### src/rtl/booth_pkg.sv
// Shared widths and the radix-4 Booth digit type for the booth_8bit multiplier.
package booth_pkg;

    localparam int W_OP   = 8;
    localparam int W_PROD = 16;
    localparam int N_PP   = 4;

    typedef enum logic [2:0] {
        ZERO,
        POS1,
        POS2,
        NEG1,
        NEG2
    } booth_digit_e;

    // Triplet is (b[2i+1], b[2i], b[2i-1]); the digit value is -2*t[2] + t[1] + t[0].
    function automatic booth_digit_e decode_digit(input logic [2:0] triplet);
        booth_digit_e d;
        case (triplet)
            3'b001, 3'b010: d = POS1;
            3'b011:         d = POS2;
            3'b100:         d = NEG2;
            3'b101, 3'b110: d = NEG1;
            default:        d = ZERO;
        endcase
        return d;
    endfunction

endpackage

### src/rtl/booth_r4_enc.sv
// One radix-4 Booth partial-product generator: selects 0, +-A or +-2A (pre-shift).
module booth_r4_enc
    import booth_pkg::*;
(
    input  logic [2:0]        triplet,
    input  logic [W_OP-1:0]   a,
    output logic [W_PROD-1:0] pp,
    output logic              neg
);

    booth_digit_e        digit;
    logic [W_PROD-1:0]   a_ext;
    logic [W_PROD-1:0]   mag;

    assign digit = decode_digit(triplet);
    assign a_ext = {{(W_PROD - W_OP){a[W_OP-1]}}, a};

    always_comb begin
        mag = '0;
        neg = 1'b0;
        case (digit)
            POS1: mag = a_ext;
            POS2: mag = a_ext << 1;
            NEG1: begin
                mag = a_ext;
                neg = 1'b1;
            end
            NEG2: begin
                mag = a_ext << 1;
                neg = 1'b1;
            end
            default: mag = '0;
        endcase
    end

    // Negative digits emit the one's complement; the +1 is added by the top as `neg`.
    assign pp = neg ? ~mag : mag;

endmodule

### src/rtl/booth_8bit.sv
// Signed 8x8 radix-4 Booth multiplier with a single registered output stage.
module booth_8bit
    import booth_pkg::*;
(
    input  logic                clk,
    input  logic                rst_n,
    input  logic                in_valid,
    input  logic [W_OP-1:0]     in_a,
    input  logic [W_OP-1:0]     in_b,
    output logic                o_valid,
    output logic [W_PROD-1:0]   o_prod
);

    logic [W_OP:0]       b_ext;
    logic [W_PROD-1:0]   pp [N_PP];
    logic [N_PP-1:0]     neg;
    logic [W_PROD-1:0]   sum;

    assign b_ext = {in_b, 1'b0};

    for (genvar i = 0; i < N_PP; i++) begin : g_pp
        booth_r4_enc u_enc (
            .triplet (b_ext[2*i +: 3]),
            .a       (in_a),
            .pp      (pp[i]),
            .neg     (neg[i])
        );
    end

    // NOTE: combinational accumulation uses blocking '=' so each iteration sees the
    // previous partial sum; the default assignment first keeps it latch-free.
    always_comb begin
        sum = '0;
        for (int k = 0; k < N_PP; k++) begin
            sum = sum + (pp[k] << (2 * k)) + (W_PROD'(neg[k]) << (2 * k));
        end
    end

    // NOTE: state uses non-blocking '<=' so all registers update together on the edge.
    always_ff @(posedge clk or negedge rst_n) begin
        if (!rst_n) begin
            o_valid <= 1'b0;
            o_prod  <= '0;
        end else begin
            o_valid <= in_valid;
            if (in_valid) begin
                o_prod <= sum;
            end
        end
    end

endmodule

### config.mk
export PLATFORM = ihp-sg13g2
export DESIGN_NAME = booth_8bit
export DESIGN_NICKNAME = d
export VERILOG_FILES = /design/src/rtl/booth_pkg.sv /design/src/rtl/booth_r4_enc.sv /design/src/rtl/booth_8bit.sv
export SDC_FILE = /design/constraint.sdc
export NUM_CORES = 1
export LEC_CHECK = 0
export ABC_AREA = 0
export BUFFER_PORTS_ARGS = -buffer_cell sg13g2_buf_2
export CAP_MARGIN = 20
export CORE_ASPECT_RATIO = 0.5
export CORE_MARGIN = 25
export CORE_UTILIZATION = 55
export CTS_BUF_LIST = sg13g2_buf_8
export DETAILED_ROUTE_END_ITERATION = 8
export PLACE_DENSITY = 0.74
export SETUP_SLACK_MARGIN = 0.2
export SYNTH_ARGS = -nofsm -noshare
export SYNTH_HDL_FRONTEND = slang
export SYNTH_SLANG_ARGS = --single-unit
### constraint.sdc
create_clock -name clk -period 2.9 [get_ports clk]
set_input_delay 0.145 -clock clk [delete_from_list [all_inputs] [get_ports clk]]
set_output_delay 0.145 -clock clk [all_outputs]
set_load 0.1 [all_outputs]
==> impl_metrics.csv, run 1 <==
group,metric,value,unit
synth,synth_common_cells,"o21ai_1 (52), nand2_1 (48), xnor2_1 (45)",
min_path,hold_depth,1,
finish,nets,613,
finish,multi_input_area,4880,um2
pwr,power.leakage,284,nW
pwr,p_per_area,295,nW/um2
floorplanning,start_util,0.575,
timing,timing.setup.tns,0,ps
run,drv_cap,0,
detailed_routing,drc_errors,0,
placed_design,dp_slack,97.2,ps
worst_setup_path,startpoint_type,"input port",
floorplanning,num_rows,19,
timing,skew,0,ps
global_route,grt_max_degree,9,
detailed_routing,dr_wl_metal4,322,um
cts,clkSlewWorstSetupHoldPaths,30,ps
worst_setup_path,cp-end-kind,"flop",
synth,synth_nets,556,
synth,synth_seq_area_share,0.136,
placed_design,gp_congestion,0.508,
detailed_routing,drtIter0Drc,147,
worst_setup_path,worstPathRequired,2920,ps
synth,synth_warnings,1,
synth,synth_area_per_cell,11.4,um2
timing,drv_fanout,0,
pwr,peakVddDrop,5.20,mV
global_route,grt_pass1_vias,3599,
synth,synth_most_common_cell,"o21ai_1",
cts,cts_max_level,2,
worst_setup_path,r2r-end,"o_prod[15]$_DFFE_PN0P_",
placed_design,dp_hpwl,10700,um
synth,synth.top_cells.by_area,"dfrbpq_1 (14%), xnor2_1 (11%), o21ai_1 (7.7%)",
global_route,gr-total-overflow,0,
cts,cts.hold.buffers_added,0,
cts,clock_sinks,17,
detailed_routing,wire_per_inst,21.8,um
worst_setup_path,crit_path_cell_trace,"buf_2, buf_2, buf_2, nor2b_1, a22oi_1, a21o_1, a21o_1, nand2_2, mux2_1, a221oi_1, o21ai_1, a221oi_1, buf_2, o21ai_1, a221oi_1, xnor2_1, a21oi_1",
worst_setup_path,path_common_cell,"buf_2",
cts,cts_buffers,5,
worst_setup_path,arrival,2570,ps
worst_setup_path,cp.buffers_inverters,4,
synth,ys_ff_latch,17,
synth,synth_cell_types,31,
global_route,grt_pass1_wl,20600,um
cts,worstSkewPairLatency,140,ps
floorplanning,fp.dieArea,24900,um2
worst_setup_path,crit_type,"input port to flop",
global_route,antenna_found_initial,0,
timing,slew_violations,0,
finish,drive_above_1_share,0.0874,
floorplanning,nWellTaps,0,
timing,postLayoutSetupSlackWorst,344,ps
synth,synthCells,537,
detailed_routing,dr.pass1.iters,4,
worst_setup_path,worst_path_dominant_cell_family,"compound AO/OA/AOI/OAI gates",
floorplanning,core-area,10700,um2
floorplanning,dieWidth,199,um
timing,hold_ws,134,ps
detailed_routing,drt_wl_total,12900,um
worst_setup_path,crit_fanout,8,
synth,synth_top_area_cell,"dfrbpq_1",
floorplanning,io_pins,36,
min_path,hold_class,"input port to flop",
worst_setup_path,cpPeakStageDelay,300,ps
detailed_routing,num_vias,3734,
timing,worstMarginPinSlew,378,ps
placed_design,numPortBuffers,35,
detailed_routing,via_per_inst,6.28,
detailed_routing,dr.max_layer_used,"Metal4",
outcome,status,"completed",
cts,cts_tree,"done",
min_path,min_from,"in_valid",
finish,postLayoutCoreUtil,0.625,
detailed_routing,drt-metal2-wl,5640,um
finish,register_area,833,um2
worst_setup_path,cp_slowest_cell,"a221oi_1",
timing,fmax,391,MHz
synth,synth-main-ff-cell,"dfrbpq_1",
cts,cts-root-buf,"buf_8",
worst_setup_path,rr_startpoint,"o_prod[15]$_DFFE_PN0P_",
timing,period_share,0.881,
detailed_routing,final_antenna_net_count,0,
timing,min_period,2560,ps
synth,synth_area,6140,um2
global_route,grt_use_total,0.0672,
worst_setup_path,rrSetupSlack,2440,ps
timing,setup_violations,0,
worst_setup_path,reg2regPathDepth,2,
synth,yosysTopAreaCellShare,0.136,
finish,syn_to_final_growth,8.77,%
detailed_routing,route.metal3.wl,6980,um
cts,clock_path_buffers,2,
finish,n_fill_cell,598,
timing,slew_headroom,0.849,
finish,diodes,0,
timing,rsz0062_at_grt,"false",
floorplanning,dieHeight,125,um
timing,timing.final.hold_violations,0,
min_path,whs_endpoint,"o_valid$_DFF_PN0_",
## worst max path at each step
| stage | start | endpoint | slack, ps | depth (start not counted) |
|---|---|---|---|---|
| finish | in_b[3] | o_prod[11]$_DFFE_PN0P_ | 340 | 17 |
| floorplan | in_b[3] | o_prod[14]$_DFFE_PN0P_ | 550 | 16 |
| CTS | in_b[3] | o_prod[11]$_DFFE_PN0P_ | 240 | 16 |
| global route | in_b[3] | o_prod[11]$_DFFE_PN0P_ | 160 | 17 |
| global placement | in_b[3] | o_prod[11]$_DFFE_PN0P_ | 220 | 16 |
| detailed placement | in_b[3] | o_prod[11]$_DFFE_PN0P_ | 100 | 16 |
## layout make-up
type,instances,area share
Sequential cell,17,0.125
Inverter,18,0.0147
Timing Repair Buffer,89,0.111
Clock inverter,3,0.00244
Clock buffer,5,0.0177
Multi-Input combinational cell,463,0.730
## through the flow
| step | cells | total power [W] | area, um2 |
|---|---|---|---|
| finish | 595 | 0.00197 | 6680 |
| detailed placement | 568 | 0.00173 | 6380 |
| global placement | 568 | 0.00171 | 6380 |
| CTS | 576 | 0.00193 | 6510 |
| global route | 595 | 0.00211 | 6680 |
| floorplan | 537 | 0.00149 | 6140 |
## cell families (layout without fill, tap and decap cells)
| family | Yosys count | after routing | share of synthesized area |
|---|---|---|---|
| compound gates | 143 | 143 | 0.243 |
| xor+xnor | 72 | 72 | 0.170 |
| buf+inv | 57 | 115 | 0.0715 |
| flops | 17 | 17 | 0.136 |
| mux | 18 | 18 | 0.0532 |
| simple gates | 230 | 230 | 0.327 |
## sequential cells by signal, indices dropped and copies added (netlist names)
name,flops
o_valid,1
o_prod,16
## repair_timing
action	CTS	global route
endpoints found under the setup margin	0	7
setup buffers	0	19
hold endpoints to repair	0	0
gates resized for setup	0	4
## report_power, final
part | switching (W) | internal [W]
Sequential | 0.0000257 | 0.000433
Combinational | 0.000860 | 0.000458
Clock | 0.0000656 | 0.000130
Total | 0.000951 | 0.00102
## cell usage in the layout, fill, tap and decap left out, drive strengths merged
cell,count
or4,1
a21oi,38
or2,13
xnor2,45
mux2,18
a22oi,22
nor4,1
a21o,11
nor2b,32
nand4,7
nand2b,11
nor3,14
or3,6
nand2,48
o21ai,52
nand3b,6
and4,1
buf,94
and3,4
inv,21
xor2,27
a221oi,20
dfrbpq,17
nor2,44
nand3,24
and2,18
## layer usage
| metal | GRT usage | vias to the layer above |
|---|---|---|
| Metal5 | 0 | - |
| Metal4 | 0 | 0 |
| Metal3 | 0.130 | 61 |
| Metal2 | 0.139 | 1682 |
| Metal1 | - | 1991 |
Power figures use the tool's default switching activity.
==> inputs of run 2 (changes only) <==
Settings changed: ABC_CLOCK_PERIOD_IN_PS from default to 2400.
Clock period 2.9 ns to 2.4 ns, I/O delays scaled along.
==> run 2 against run 1 <==
Compared with the run above: first-iteration DRC count rose by 31%; core utilization rose by 9.3 points; clock skew did not move.
==> impl_metrics.csv, run 2 (synthesis gave the netlist of run 1 again) <==
group,metric,value,unit
timing,setup_violations,0,
cts,cts_buffers,5,
pwr,p_per_area,341,nW/um2
run,drv_cap,0,
timing,timing.setup.tns,0,ps
global_route,grt_pass1_wl,21000,um
outcome,status,"completed",
global_route,antenna_found_initial,0,
worst_setup_path,crit_cells,17,
detailed_routing,drtIter0Drc,192,
worst_setup_path,crit_path_cell_trace,"buf_16, buf_16, and2_2, a22oi_1, a22oi_1, o21ai_1, xor2_1, xor2_1, buf_1, buf_2, a21oi_2, a221oi_1, buf_2, o21ai_1, a221oi_1, xnor2_1, a21oi_1",
timing,fmax,438,MHz
cts,clkSlewWorstSetupHoldPaths,20,ps
placed_design,numPortBuffers,35,
worst_setup_path,r2r-end,"o_prod[8]$_DFFE_PN0P_",
floorplanning,dieHeight,125,um
finish,top_register,"o_prod",
pwr,power.share.sequential,0.211,
worst_setup_path,rrSetupSlack,1970,ps
timing,slew_violations,0,
detailed_routing,wire_per_inst,20.7,um
detailed_routing,drt_wl_total,14000,um
floorplanning,fp.dieArea,24900,um2
timing,slew_headroom,0.882,
pwr,power_frac_clock,0.090,
min_path,hold_class,"input port to flop",
min_path,whs_endpoint,"o_valid$_DFF_PN0_",
worst_setup_path,rr_startpoint,"o_prod[8]$_DFFE_PN0P_",
timing,drv_fanout,0,
finish,nets,695,
floorplanning,core-area,10700,um2
detailed_routing,via_per_inst,5.94,
global_route,gr-total-overflow,0,
worst_setup_path,startpoint_type,"input port",
global_route,grt_pass1_vias,3726,
global_route,grt_use_total,0.0686,
floorplanning,num_rows,19,
worst_setup_path,crit_fanout,8,
worst_setup_path,cp_slowest_cell,"o21ai_1",
floorplanning,nWellTaps,0,
finish,reg_top3,"o_prod x16, o_valid x1",
pwr,p_sw_frac,0.470,
floorplanning,io_pins,36,
finish,syn_to_final_growth,24.9,%
finish,diodes,0,
worst_setup_path,cp-end-kind,"flop",
finish,stdcell_count,677,
cts,clock_sinks,17,
cts,cts_max_level,2,
timing,rsz0062_at_grt,"true",
worst_setup_path,crit_type,"input port to flop",
worst_setup_path,reg2regPathDepth,2,
timing,timing.final.hold_violations,0,
pwr,switchingPower,0.00123,W
pwr,power.leakage,235,nW
global_route,grt_max_degree,9,
worst_setup_path,cpPeakStageDelay,220,ps
pwr,peakVddDrop,6.74,mV
finish,largest_reg_flops,16,
cts,worstSkewPairLatency,140,ps
detailed_routing,route.metal3.wl,7080,um
floorplanning,dieWidth,199,um
detailed_routing,dr.pass1.iters,4,
floorplanning,start_util,0.575,
worst_setup_path,worst_path_dominant_cell_family,"compound AO/OA/AOI/OAI gates",
timing,postLayoutSetupSlackWorst,115,ps
worst_setup_path,cp.buffers_inverters,5,
detailed_routing,final_antenna_net_count,0,
cts,clock_path_buffers,2,
timing,min_period,2290,ps
min_path,hold_depth,1,
worst_setup_path,arrival,2300,ps
pwr,power.share.combinational,0.699,
finish,final_cell_mix,"buf_1 (99), buf_2 (53), o21ai_1 (52)",
worst_setup_path,worstPathRequired,2410,ps
finish,multi_input_area,4990,um2
cts,cts_tree,"done",
placed_design,dp_slack,-54.8,ps
finish,n_fill_cell,556,
detailed_routing,drc_errors,0,
finish,register_area,833,um2
timing,skew,0,ps
pwr,p_int,0.00139,W
detailed_routing,num_vias,4022,
finish,drive_above_1_share,0.161,
placed_design,dp_hpwl,11000,um
placed_design,placed_cells,611,
timing,period_share,0.952,
finish,layout_commonest_cell,"buf_1",
min_path,min_from,"in_valid",
detailed_routing,dr_wl_metal4,314,um
detailed_routing,drt-metal2-wl,6650,um
timing,worstMarginPinSlew,297,ps
cts,cts-root-buf,"buf_8",
placed_design,gp_congestion,0.511,
==> run 2: worst max path at each step <==
stage / from / slack (ps) / to
floorplan: in_b[3] / 130 / o_prod[14]$_DFFE_PN0P_
global placement: in_b[3] / -30 / o_prod[14]$_DFFE_PN0P_
detailed placement: in_b[3] / -50 / o_prod[14]$_DFFE_PN0P_
CTS: in_b[4] / 190 / o_prod[14]$_DFFE_PN0P_
global route: in_b[3] / -10 / o_prod[11]$_DFFE_PN0P_
finish: in_b[3] / 110 / o_prod[11]$_DFFE_PN0P_
==> run 2: final cells by class <==
type,count,area share
inverter,18,0.0128
sequential,17,0.109
clock buffer,5,0.0154
multi-input combinational,463,0.650
timing repair buffer,171,0.211
clock inverter,3,0.00213
==> run 2: metal layers <==
| metal | global-route usage | share of wire | vias up |
|---|---|---|---|
| Metal3 | 0.130 | 0.50 | 78 |
| Metal5 | 0 | 0 | - |
| Metal1 | - | - | 2158 |
| Metal4 | 0 | 0.022 | 0 |
| Metal2 | 0.146 | 0.47 | 1786 |
==> run 2: power groups by stage <==
stage | sequential, W | clock, W | combinational [W]
finish | 0.000553 | 0.000235 | 0.00183
CTS | 0.000555 | 0.000237 | 0.00165
global route | 0.000563 | 0.000251 | 0.00199
global placement | 0.000555 | 0 | 0.00159
detailed placement | 0.000555 | 0 | 0.00161
floorplan | 0.000900 | 0 | 0.000912
==> run 2: worst register-to-register path, stage delays in order (launching register included) <==
cell      delay, ps
dfrbpq_1        190
nor2_1           40
a21oi_1          80
==> run 2: stage by stage <==
step / cell area (um2) / utilization / power [W] / hold slack, ps
2_1_floorplan: 6230 / - / 0.00181 / 152
3_3_place_gp: 6760 / 0.633 / 0.00215 / 251
3_5_place_dp: 6760 / 0.633 / 0.00217 / 248
4_1_cts: 6990 / 0.654 / 0.00244 / 102
5_1_grt: 7670 / 0.718 / 0.00280 / 105
6_report: 7670 / 0.718 / 0.00262 / 107
==> run 2: what timing repair did <==
| action | in CTS | in global routing |
|---|---|---|
| setup buffers | 10 | 48 |
| gates resized for setup | 9 | 66 |
| endpoints found under the setup margin | 6 | 8 |
| pin swaps | 13 | 76 |
| hold buffers | 0 | 0 |
| endpoints found under the hold margin | 0 | 0 |
